$ cat config.mk
export PLATFORM = ihp-sg13g2
export DESIGN_NAME = control_pipeline
export DESIGN_NICKNAME = d
export VERILOG_FILES = /design/src/rtl/control_pkg.sv /design/src/rtl/control_decode.sv /design/src/rtl/control_pipeline.sv
export SDC_FILE = /design/constraint.sdc
export NUM_CORES = 1
export LEC_CHECK = 0
export BUFFER_PORTS_ARGS = -buffer_cell sg13g2_buf_2
export CAP_MARGIN = 20
export CORE_MARGIN = 20
export CORE_UTILIZATION = 54
export CTS_CLUSTER_SIZE = 8
export DETAILED_ROUTE_END_ITERATION = 6
export PLACE_DENSITY = 0.87
export SLEW_MARGIN = 20
export SYNTH_ARGS = -nofsm -noshare
export SYNTH_HDL_FRONTEND = slang
export SYNTH_HIERARCHICAL = 1
export SYNTH_SLANG_ARGS = --single-unit
export TNS_END_PERCENT = 100
$ cat constraint.sdc
create_clock -name clk -period 1.9 [get_ports clk]
set_input_delay 0.095 -clock clk [delete_from_list [all_inputs] [get_ports clk]]
set_output_delay 0.095 -clock clk [all_outputs]
set_load 0.02 [all_outputs]
$ cat src/rtl/control_pkg.sv
// Shared encodings and control-vector types for the RV32 control pipeline.
package control_pkg;

  localparam logic [6:0] OP_R      = 7'b0110011;
  localparam logic [6:0] OP_IMM    = 7'b0010011;
  localparam logic [6:0] OP_LOAD   = 7'b0000011;
  localparam logic [6:0] OP_STORE  = 7'b0100011;
  localparam logic [6:0] OP_BRANCH = 7'b1100011;
  localparam logic [6:0] OP_JAL    = 7'b1101111;
  localparam logic [6:0] OP_JALR   = 7'b1100111;
  localparam logic [6:0] OP_LUI    = 7'b0110111;
  localparam logic [6:0] OP_AUIPC  = 7'b0010111;

  localparam logic [1:0] ALU_OP_ADD   = 2'b00;
  localparam logic [1:0] ALU_OP_SUB   = 2'b01;
  localparam logic [1:0] ALU_OP_RTYPE = 2'b10;
  localparam logic [1:0] ALU_OP_ITYPE = 2'b11;

  localparam logic [1:0] A_SEL_RS1  = 2'b00;
  localparam logic [1:0] A_SEL_PC   = 2'b01;
  localparam logic [1:0] A_SEL_ZERO = 2'b10;

  localparam logic [1:0] M2R_ALU = 2'b00;
  localparam logic [1:0] M2R_MEM = 2'b01;
  localparam logic [1:0] M2R_PC4 = 2'b10;

  typedef struct packed {
    logic [1:0] alu_op;
    logic       alu_src;
    logic [1:0] a_sel;
    logic       branch;
    logic       jump;
    logic       jalr;
    logic       mem_read;
    logic       mem_write;
    logic       reg_write;
    logic [1:0] mem_to_reg;
    logic       illegal;
  } ctrl_t;

  typedef struct packed {
    logic       mem_read;
    logic       mem_write;
    logic       reg_write;
    logic [1:0] mem_to_reg;
  } mem_ctrl_t;

  typedef struct packed {
    logic       reg_write;
    logic [1:0] mem_to_reg;
  } wb_ctrl_t;

  localparam ctrl_t CTRL_BUBBLE = '0;

endpackage

$ cat src/rtl/control_decode.sv
// Combinational RV32I opcode decoder producing the ID-stage control vector.
module control_decode
  import control_pkg::*;
#(
  parameter bit SUPPORT_JUMP  = 1'b1,
  parameter bit SUPPORT_UPPER = 1'b1
) (
  input  logic [6:0] opcode_i,
  input  logic       rd_zero_i,
  input  logic       valid_i,
  output ctrl_t      ctrl_o,
  output logic       rs1_used_o,
  output logic       rs2_used_o
);

  always_comb begin
    ctrl_o     = CTRL_BUBBLE;
    rs1_used_o = 1'b0;
    rs2_used_o = 1'b0;
    if (valid_i) begin
      case (opcode_i)
        OP_R: begin
          ctrl_o.alu_op    = ALU_OP_RTYPE;
          ctrl_o.reg_write = 1'b1;
          rs1_used_o       = 1'b1;
          rs2_used_o       = 1'b1;
        end
        OP_IMM: begin
          ctrl_o.alu_op    = ALU_OP_ITYPE;
          ctrl_o.alu_src   = 1'b1;
          ctrl_o.reg_write = 1'b1;
          rs1_used_o       = 1'b1;
        end
        OP_LOAD: begin
          ctrl_o.alu_op     = ALU_OP_ADD;
          ctrl_o.alu_src    = 1'b1;
          ctrl_o.mem_read   = 1'b1;
          ctrl_o.reg_write  = 1'b1;
          ctrl_o.mem_to_reg = M2R_MEM;
          rs1_used_o        = 1'b1;
        end
        OP_STORE: begin
          ctrl_o.alu_op    = ALU_OP_ADD;
          ctrl_o.alu_src   = 1'b1;
          ctrl_o.mem_write = 1'b1;
          rs1_used_o       = 1'b1;
          rs2_used_o       = 1'b1;
        end
        OP_BRANCH: begin
          ctrl_o.alu_op = ALU_OP_SUB;
          ctrl_o.branch = 1'b1;
          rs1_used_o    = 1'b1;
          rs2_used_o    = 1'b1;
        end
        OP_JAL: begin
          if (SUPPORT_JUMP) begin
            ctrl_o.alu_src    = 1'b1;
            ctrl_o.a_sel      = A_SEL_PC;
            ctrl_o.jump       = 1'b1;
            ctrl_o.reg_write  = 1'b1;
            ctrl_o.mem_to_reg = M2R_PC4;
          end else begin
            ctrl_o.illegal = 1'b1;
          end
        end
        OP_JALR: begin
          if (SUPPORT_JUMP) begin
            ctrl_o.alu_src    = 1'b1;
            ctrl_o.a_sel      = A_SEL_RS1;
            ctrl_o.jump       = 1'b1;
            ctrl_o.jalr       = 1'b1;
            ctrl_o.reg_write  = 1'b1;
            ctrl_o.mem_to_reg = M2R_PC4;
            rs1_used_o        = 1'b1;
          end else begin
            ctrl_o.illegal = 1'b1;
          end
        end
        OP_LUI: begin
          if (SUPPORT_UPPER) begin
            ctrl_o.alu_src   = 1'b1;
            ctrl_o.a_sel     = A_SEL_ZERO;
            ctrl_o.reg_write = 1'b1;
          end else begin
            ctrl_o.illegal = 1'b1;
          end
        end
        OP_AUIPC: begin
          if (SUPPORT_UPPER) begin
            ctrl_o.alu_src   = 1'b1;
            ctrl_o.a_sel     = A_SEL_PC;
            ctrl_o.reg_write = 1'b1;
          end else begin
            ctrl_o.illegal = 1'b1;
          end
        end
        default: ctrl_o.illegal = 1'b1;
      endcase
      // Writes to x0 are architecturally discarded; dropping them here also keeps forwarding quiet.
      if (rd_zero_i) begin
        ctrl_o.reg_write = 1'b0;
      end
    end
  end

endmodule

$ cat src/rtl/control_pipeline.sv
// Control path for the 5-stage RV32 core: decode, load-use stall, redirect flush, EX/MEM/WB regs.
module control_pipeline
  import control_pkg::*;
#(
  parameter int unsigned REG_ADDR_W    = 5,
  parameter bit          SUPPORT_JUMP  = 1'b1,
  parameter bit          SUPPORT_UPPER = 1'b1,
  parameter bit          HAZARD_EN     = 1'b1
) (
  input  logic                  clk,
  input  logic                  rst,
  input  logic [31:0]           id_instr,
  input  logic                  id_valid,
  input  logic                  ex_redirect,
  output logic                  hazard_stall,
  output logic [1:0]            ex_alu_op,
  output logic                  ex_alu_src,
  output logic [1:0]            ex_alu_a_sel,
  output logic                  ex_branch,
  output logic                  ex_jump,
  output logic                  ex_jalr,
  output logic                  ex_mem_read,
  output logic [REG_ADDR_W-1:0] ex_rd,
  output logic                  mem_mem_read,
  output logic                  mem_mem_write,
  output logic                  mem_reg_write,
  output logic [REG_ADDR_W-1:0] mem_rd,
  output logic                  wb_reg_write,
  output logic [1:0]            wb_mem_to_reg,
  output logic [REG_ADDR_W-1:0] wb_rd,
  output logic                  ex_illegal
);

  logic [REG_ADDR_W-1:0] id_rd, id_rs1, id_rs2;
  ctrl_t                 id_ctrl;
  logic                  id_rs1_used, id_rs2_used, rs_match;

  ctrl_t                 ex_ctrl_d, ex_ctrl_q;
  logic [REG_ADDR_W-1:0] ex_rd_d, ex_rd_q;
  mem_ctrl_t             mem_ctrl_d, mem_ctrl_q;
  logic [REG_ADDR_W-1:0] mem_rd_d, mem_rd_q;
  wb_ctrl_t              wb_ctrl_d, wb_ctrl_q;
  logic [REG_ADDR_W-1:0] wb_rd_d, wb_rd_q;

  logic unused_funct;
  assign unused_funct = ^{id_instr[14:12], id_instr[31:25]};

  assign id_rd  = id_instr[7 +: REG_ADDR_W];
  assign id_rs1 = id_instr[15 +: REG_ADDR_W];
  assign id_rs2 = id_instr[20 +: REG_ADDR_W];

  control_decode #(
    .SUPPORT_JUMP  (SUPPORT_JUMP),
    .SUPPORT_UPPER (SUPPORT_UPPER)
  ) u_decode (
    .opcode_i   (id_instr[6:0]),
    .rd_zero_i  (id_rd == '0),
    .valid_i    (id_valid),
    .ctrl_o     (id_ctrl),
    .rs1_used_o (id_rs1_used),
    .rs2_used_o (id_rs2_used)
  );

  // A redirect squashes the ID instruction anyway, so stalling behind it would waste a cycle.
  always_comb begin
    rs_match     = (id_rs1_used && (ex_rd_q == id_rs1)) || (id_rs2_used && (ex_rd_q == id_rs2));
    hazard_stall = HAZARD_EN && id_valid && ex_ctrl_q.mem_read && (ex_rd_q != '0) && rs_match &&
                   !ex_redirect;
  end

  always_comb begin
    ex_ctrl_d = CTRL_BUBBLE;
    ex_rd_d   = '0;
    if (!(ex_redirect || hazard_stall)) begin
      ex_ctrl_d = id_ctrl;
      ex_rd_d   = (id_valid && !id_ctrl.illegal) ? id_rd : '0;
    end
    mem_ctrl_d.mem_read   = ex_ctrl_q.mem_read;
    mem_ctrl_d.mem_write  = ex_ctrl_q.mem_write;
    mem_ctrl_d.reg_write  = ex_ctrl_q.reg_write;
    mem_ctrl_d.mem_to_reg = ex_ctrl_q.mem_to_reg;
    mem_rd_d              = ex_rd_q;
    wb_ctrl_d.reg_write   = mem_ctrl_q.reg_write;
    wb_ctrl_d.mem_to_reg  = mem_ctrl_q.mem_to_reg;
    wb_rd_d               = mem_rd_q;
  end

  always_ff @(posedge clk) begin
    if (rst) begin
      ex_ctrl_q  <= CTRL_BUBBLE;
      ex_rd_q    <= '0;
      mem_ctrl_q <= '0;
      mem_rd_q   <= '0;
      wb_ctrl_q  <= '0;
      wb_rd_q    <= '0;
    end else begin
      ex_ctrl_q  <= ex_ctrl_d;
      ex_rd_q    <= ex_rd_d;
      mem_ctrl_q <= mem_ctrl_d;
      mem_rd_q   <= mem_rd_d;
      wb_ctrl_q  <= wb_ctrl_d;
      wb_rd_q    <= wb_rd_d;
    end
  end

  assign ex_alu_op     = ex_ctrl_q.alu_op;
  assign ex_alu_src    = ex_ctrl_q.alu_src;
  assign ex_alu_a_sel  = ex_ctrl_q.a_sel;
  assign ex_branch     = ex_ctrl_q.branch;
  assign ex_jump       = ex_ctrl_q.jump;
  assign ex_jalr       = ex_ctrl_q.jalr;
  assign ex_mem_read   = ex_ctrl_q.mem_read;
  assign ex_rd         = ex_rd_q;
  assign ex_illegal    = ex_ctrl_q.illegal;
  assign mem_mem_read  = mem_ctrl_q.mem_read;
  assign mem_mem_write = mem_ctrl_q.mem_write;
  assign mem_reg_write = mem_ctrl_q.reg_write;
  assign mem_rd        = mem_rd_q;
  assign wb_reg_write  = wb_ctrl_q.reg_write;
  assign wb_mem_to_reg = wb_ctrl_q.mem_to_reg;
  assign wb_rd         = wb_rd_q;

endmodule

# == Word-level counts from Yosys, hierarchy flattened ==
# Index checks and enable logic that the tools add are counted.
# op_classes
n_addsub,0
multipliers,0
n_div,0
n_lt_le_gt_ge,0
eq_ne,11
shifts,0
mux,16
n_bitwise,2
reduce_logical,24
# op_table
operator,count
$eq A7 B6 Y1 const B,3
$eq A7 B7 Y1 const B,3
$eq A7 B5 Y1 const B,2
$reduce_or A7 Y1,2
$mux W1,13
$eq A5 B5 Y1,2
$reduce_or A3 Y1,3
$reduce_or A9 Y1,1
$pmux W2 S2,2
$eq A7 B2 Y1 const B,1
$logic_and A1 B1 Y1,7
$pmux W2 S3,1
$reduce_or A2 Y1,3
$reduce_or A6 Y1,1
$logic_not A5 Y1,1
$reduce_bool A5 Y1,1
$reduce_or A4 Y1,1
$logic_not A1 Y1,2
$logic_or A1 B1 Y1,2
$not A1 Y1,2
# totals
register_bits,37
latch_bits,0
mem_bits_rw,0
mem_bits_ro,0
inputBits,36
output_inout_bits,32
elab_cells,73
n_memories,0

# == Longest topological paths before layout ==
# Gate-level depths: netlist of run 1.
# logic_depth
depth_word,10
mapped_depth,9
depth_no_buf,7

# == Modules after synthesis ==
# Netlist of run 1, hierarchy kept.
# by_module_without_submodules
module,n_inst,cells_each,area_each_um2,seq_area_each_um2
control_pipeline,1,123,2650.8,1812.6
control_decode,1,45,471.7,0.0

# == Worst setup path before layout of run 1 ==
# No wires, ideal clock.
# synth_timing
path_type,input to register
start,in id_instr[0]
end,"reg ex_ctrl_q, in the netlist ex_alu_src"
setup_time_ps,117
arrival_time_ps,1071
required_ps,1783
path_slack_ps,712
cell_stages,8
path_buffers,1
path_cell_list,nand3_1 or3_2 nor2_1 and2_1 a22oi_1 o21ai_1 buf_8 nor2_2
# synth_via
elab_chain_len,10
elab_cells_between_ends,24
classes_between,eq/ne: 9; mux: 5; reduce/logical: 10
# synth_rtl
item,line_no,rtl
from (decl),control_pipeline.sv:12,"input logic [31:0] id_instr,"
$eq A7 B7 Y1 / $eq A7 B6 Y1 (equally long branches),control_decode.sv:21,case (opcode_i)
$reduce_or A3 Y1 (no source line) (*),-,
$mux W1 (*),control_decode.sv:21,
$mux W1 (*),control_decode.sv:20,if (valid_i) begin
named net id_rs2_used,control_pipeline.sv:36,"logic id_rs1_used, id_rs2_used, rs_match;"
$logic_and A1 B1 Y1 (*),control_pipeline.sv:66,rs_match = (id_rs1_used && (ex_rd_q == id_rs1)) || (id_rs2_used && (ex_rd_q == id_rs2));
$logic_or A1 B1 Y1 (*),control_pipeline.sv:66,
$logic_and A1 B1 Y1 (*) (2 in series),control_pipeline.sv:67,hazard_stall = HAZARD_EN && id_valid && ex_ctrl_q.mem_read && (ex_rd_q != '0) && rs_match &&
$logic_or A1 B1 Y1 (*),control_pipeline.sv:74,if (!(ex_redirect || hazard_stall)) begin
$reduce_or A3 Y1 (no source line) (*),-,
to (signal assigned),control_pipeline.sv:97,ex_ctrl_q <= ex_ctrl_d;
to (decl),control_pipeline.sv:38,"ctrl_t ex_ctrl_d, ex_ctrl_q;"
# The timed path passes the listed nets; every way through them passes the cells marked *.
# A chain may end at the register's enable or synchronous reset.

# == Worst setup path in the final report of run 1 ==
# layout_timing
start,in id_instr[0]
end,out hazard_stall
# layout_via
elab_chain_len,8
elab_cells_between_ends,17
classes_between,eq/ne: 6; mux: 4; reduce/logical: 7
# layout_rtl
item,line_no,rtl
$eq A7 B7 Y1 / $eq A7 B6 Y1 (equally long branches),control_decode.sv:21,
$reduce_or A3 Y1 (no source line) (*),-,
$mux W1 (*),control_decode.sv:21,
$mux W1 (*),control_decode.sv:20,
named net id_rs2_used,control_pipeline.sv:36,
$logic_and A1 B1 Y1 (*),control_pipeline.sv:66,
$logic_or A1 B1 Y1 (*),control_pipeline.sv:66,
$logic_and A1 B1 Y1 (*) (2 in series),control_pipeline.sv:67,
to (decl),control_pipeline.sv:15,"output logic hazard_stall,"
# Marks and branches as above.

==> metrics.txt, run 1 <==
Post CTS Setup Buffer Count 0; synth warn 4; max-slew violation count 0; 1st-pass router iterations 4; crit path max fanout 6; clock skew 4.34 ps; I/O Buffers 57; # rows 19; Final period util 66.6%; max-fanout violation count 0; synthesized area per cell 18.6 µm²; Die Area 13500 µm²; area grow syn2layout 27.3%; sw frac 14.0%; crit path launch type primary input; PwrDens 372 nW/µm²; # IOs 68; Vias/cell 4.32; vias in the first global route 1221; Critical Path RT 1800 ps; setup violators final 0; post-layout util 73.0%; Fmax 791 MHz; final hold vios 0; critical path type in2out; Power, Total 1480 µW; CP endpoint hazard_stall; RSZ-0062 raised after global routing false; clock group share of total power 22.7%; Clock H-tree levels 3; Yosys reg bits 37; ant diodes 0; R2R cell count 6; total grt overflow 0; Post-layout nets 305; Setup Slack @ Placement 407 ps; TritonCTS buffer count 9; crit path launch id_instr[0]; most frequent cells in the layout 58 x buf_2, 37 x dfrbpq_1, 37 x tiehi; Most common cell on crit path buf_2; initial DRC count 52; slew margin rel. 86.3%; sequential area share after synthesis 58.0%; hold_sp id_instr[7]; Die H 116 µm; Post-DRT Antenna Nets 0; total track usage 5.07%; Longest Clk Path Bufs 2; CP bufs+invs 3; Final min period 1260 ps; Worst R2R Start ex_rd[0]$_SDFF_PP0_; Final WS setup 636 ps; CTS tree built; kind of cell adding the most delay to the critical path simple AND/OR/NAND/NOR gates; Tap Count 0; commonest non-fill, non-tap cell in the layout buf_2; Worst VDD drop 1.77 mV; Hold Path Class in2reg; initial antenna violation count 0; setup tns final 0 ps; Critical Path End Type output port; Int Power 1270 µW; core area 5450 µm²; Crit path depth 9; worst-margin pin slew 344 ps; Worst-path clk slew 40 ps; post_cts resized 0; Hold Path Depth 2; Net Sw Power 206 µW; Critical Path Max Stage Delay 260 ps; P_leak 0.110 µW; status complete, no violations; GPL Wtd Cong 0.531; first-pass GRT wire length 7480 µm; slowest stage cell, crit path or3_2; mapped cell area 3120 µm²; max-cap violations 0; Die Wd 116 µm; share of layout cells above drive strength 1 31.9%; clk sinks 37; reg2reg end ex_alu_src$_SDFF_PP0_; worst reg2reg setup slack 670 ps; largest net degree at the start of global routing 9; dpl hpwl 3980 µm; Logic pwr share 5.5%; worst skew pair latency 210 ps; Data arrival, critical path 1170 ps; sequential power share 71.8%; routed wire length 4750 µm; Cell Chain, Critical Path buf_2 > nand3_1 > or3_2 > nor2_1 > and2_1 > a22oi_1 > or2_2 > inv_1 > buf_2; DRC errors left 0; Starting Density 57.3%; Cell variety after synth 28; via count of the routed design 1167; Mapped Cells 168; CTS root buffer buf_4; hold_buf cts 0; Avg WL per Cell 17.6 µm
-- through the flow --
stage	cell area (µm²)	hold WS, ps	std cells
after global placement	3830	247	258
after global routing	3970	20.3	270
final	3970	42.5	270
after floorplan	3380	185	204
after CTS	3970	33.0	270
after detailed placement	3830	248	258
-- power by group through the flow --
stage                     sequential (µW)  clock (µW)  combinational [µW]
after global placement               1070           0                77.8
after global routing                 1060         379                89.4
final                                1060         336                80.6
after floorplan                      1080           0                47.4
after detailed placement             1070           0                79.2
after CTS                            1060         351                79.4
-- worst min path at each step --
stage                                to  slack [ps]
2_1_floorplan       ex_rd[0]$_SDFF_PP0_         190
3_3_place_gp   mem_ctrl_q[0]$_SDFF_PP0_         250
3_5_place_dp   mem_reg_write$_SDFF_PP0_         250
4_1_cts             ex_rd[0]$_SDFF_PP0_          30
5_1_grt             ex_rd[0]$_SDFF_PP0_          20
6_report            ex_rd[0]$_SDFF_PP0_          40
-- synthesized netlist by cell type (all sizes together) --
master | count | area [µm²]
inv | 20 | 109
xnor2 | 2 | 29.0
a21oi | 3 | 27.2
or3 | 2 | 27.2
nor2b | 21 | 191
buf | 10 | 127
xor2 | 8 | 116
o21ai | 5 | 45.4
and2 | 3 | 27.2
tiehi | 1 | 7.26
or2 | 4 | 41.7
nand3 | 4 | 36.3
nor2 | 22 | 196
nand3b | 2 | 25.4
a22oi | 1 | 10.8
nor4 | 6 | 98.0
and3 | 6 | 76.2
nor3 | 3 | 41.7
nand2b | 5 | 45.4
dfrbpq | 37 | 1810
nand4 | 3 | 32.7
-- logic make-up (layout without fill, tap and decap cells) --
family / count (synthesis) / after routing / synth area share (%)
AO/OA/AOI/OAI: 9 / 9 / 2.67
XOR/XNOR: 10 / 10 / 4.65
buffers and inverters: 30 / 96 / 7.55
flip-flops: 37 / 37 / 58.0
other: 1 / 37 / 0.232
AND/OR/NAND/NOR: 81 / 81 / 26.8
-- routing by layer --
metal | track usage [%] | routed length (µm) | part of all wire, %
Metal5 | 0 | 0 | 0
Metal4 | 0 | 44 | 0.93
Metal3 | 7.81 | 1900 | 40
Metal2 | 13.1 | 2810 | 59
-- cell type report --
type	count	area (µm²)
inverters	20	109
clock buffers	9	131
multi-input cells	100	1070
repair buffers	64	570
fillers	266	1470
flip-flops and latches	37	1810
clock inverters	3	16.3
tie cells	37	269
-- worst register-to-register path, stage by stage (launching register included) --
cell and delay [ps]:
dfrbpq_1 230, xor2_1 130, nor4_2 160, a22oi_1 120, o21ai_1 230, buf_2 220, nor2_2 50
(Power assumes the default switching activity.)
==> inputs of run 2 (changes only) <==
- CORE_UTILIZATION: 54 -> 50
- PLACE_DENSITY: 0.87 -> 0.81
- clock period: 1.9 -> 1.3 ns (I/O delays scaled with it)
==> run 2 against run 1 <==
Hold slack better by 45 ps; total power up 48%; critical path type is now reg2out; highest routed layer unchanged; clock-buffer cell count stayed put; final area is 3.9% higher; sequential share of layout area decreased by 1.6 points; die area rose by 5.2%; final cell count is 4.1% higher; wire length rose by 10%.
==> metrics.txt, run 2 (same netlist as run 1, synthesis figures left out) <==
core area 5950 µm²; I/O Buffers 57; final hold vios 0; Hold Path Class in2reg; PwrDens 530 nW/µm²; Longest Clk Path Bufs 2; via count of the routed design 1202; CTS root buffer buf_4; most frequent cells in the layout 58 x buf_2, 37 x tiehi, 34 x dfrbpq_1; CTS tree built; Die Wd 119 µm; total grt overflow 0; area grow syn2layout 32.2%; Final period util 92.2%; Tap Count 0; Post-DRT Antenna Nets 0; share of layout cells above drive strength 1 32.0%; Critical Path End Type output port; ant diodes 0; max-slew violation count 0; RSZ-0062 raised after global routing false; DRC errors left 0; routed wire length 5240 µm; Fmax 834 MHz; Clock H-tree levels 3; worst-margin pin slew 147 ps; Die Area 14200 µm²; setup tns final 0 ps; initial DRC count 64; Critical Path RT 1240 ps; clock skew 3.90 ps; vias in the first global route 1215; dpl hpwl 4270 µm; # rows 20; Starting Density 52.5%; first-pass GRT wire length 7980 µm; Data arrival, critical path 1130 ps; Post-layout nets 316; GPL Wtd Cong 0.531; status complete, no violations; slew margin rel. 94.2%; crit path max fanout 6; crit path launch type flop; TritonCTS buffer count 9; commonest non-fill, non-tap cell in the layout buf_2; 1st-pass router iterations 4; setup violators final 0; Avg WL per Cell 18.6 µm; P_leak 0.135 µW; # IOs 68; worst skew pair latency 220 ps; critical path type reg2out; Worst-path clk slew 40 ps; fillers 291; total track usage 5.36%; initial antenna violation count 0; Vias/cell 4.28; Die H 119 µm; Power, Total 2190 µW; Worst VDD drop 2.88 mV; max-fanout violation count 0; Final min period 1200 ps; largest net degree at the start of global routing 9; max-cap violations 0; clk sinks 37
==> run 2: path summary, 6_finish.rpt <==
kind	from	endpoint	slack [ps]	cells after the start
max	ex_rd[2]$_SDFF_PP0_	hazard_stall	100	6
min	id_instr[3]	ex_jalr$_SDFF_PP0_	90	4
max reg2reg	ex_rd[2]$_SDFF_PP0_	ex_alu_op[0]$_SDFF_PP0_	180	7
min reg2reg	mem_ctrl_q[1]$_SDFF_PP0_	wb_mem_to_reg[1]$_SDFF_PP0_	260	1
==> run 2: metrics by stage <==
step | utilization [%] | instances | hold WS (ps) | worst slack (ps) | cell area [µm²]
after global placement | 65.2 | 263 | 228 | 105 | 3880
after CTS | 69.3 | 281 | 74.4 | 66.4 | 4120
after global routing | 69.4 | 281 | 75.5 | 6.12 | 4130
final | 69.4 | 281 | 87.5 | 101 | 4130
after floorplan | - | 204 | 155 | 142 | 3380
after detailed placement | 65.2 | 263 | 228 | 89.4 | 3880
==> run 2: power breakdown <==
group,total (µW),switching [µW],internal (µW)
registers,1550,3.54,1550
clock network,503,243,260
logic,135,71.2,63.8
==> run 2: worst max-delay path: stages, from the launching register on <==
cell	delay [ps]
dfrbpq_1	230
xor2_1	130
nor4_2	130
a22oi_1	110
or2_2	180
inv_1	40
buf_2	90
==> run 2: per-layer routing <==
| metal | vias up | routed length [µm] | GRT usage (%) |
|---|---|---|---|
| Metal1 | 746 | - | - |
| Metal3 | 7 | 1940 | 7.04 |
| Metal5 | - | 0 | 0 |
| Metal2 | 449 | 3260 | 15.6 |
| Metal4 | 0 | 45 | 0 |
==> run 2: repair_timing <==
action / in CTS / in global routing
hold buffers: 6 / 0
endpoints found under the setup margin: 0 / 1
setup buffers: 0 / 0
endpoints found under the hold margin: 6 / 0
gates resized for setup: 0 / 3
==> run 2: final cells by class <==
cell class                      instances  area [µm²]  share of cell area, %
Sequential cell                        37        1820                   44.0
Timing Repair Buffer                   75         720                   17.4
Tie cell                               37         269                   6.50
Clock buffer                            9         131                   3.16
Clock inverter                          3        16.3                  0.395
Multi-Input combinational cell        100        1070                   25.8
Inverter                               20         109                   2.64
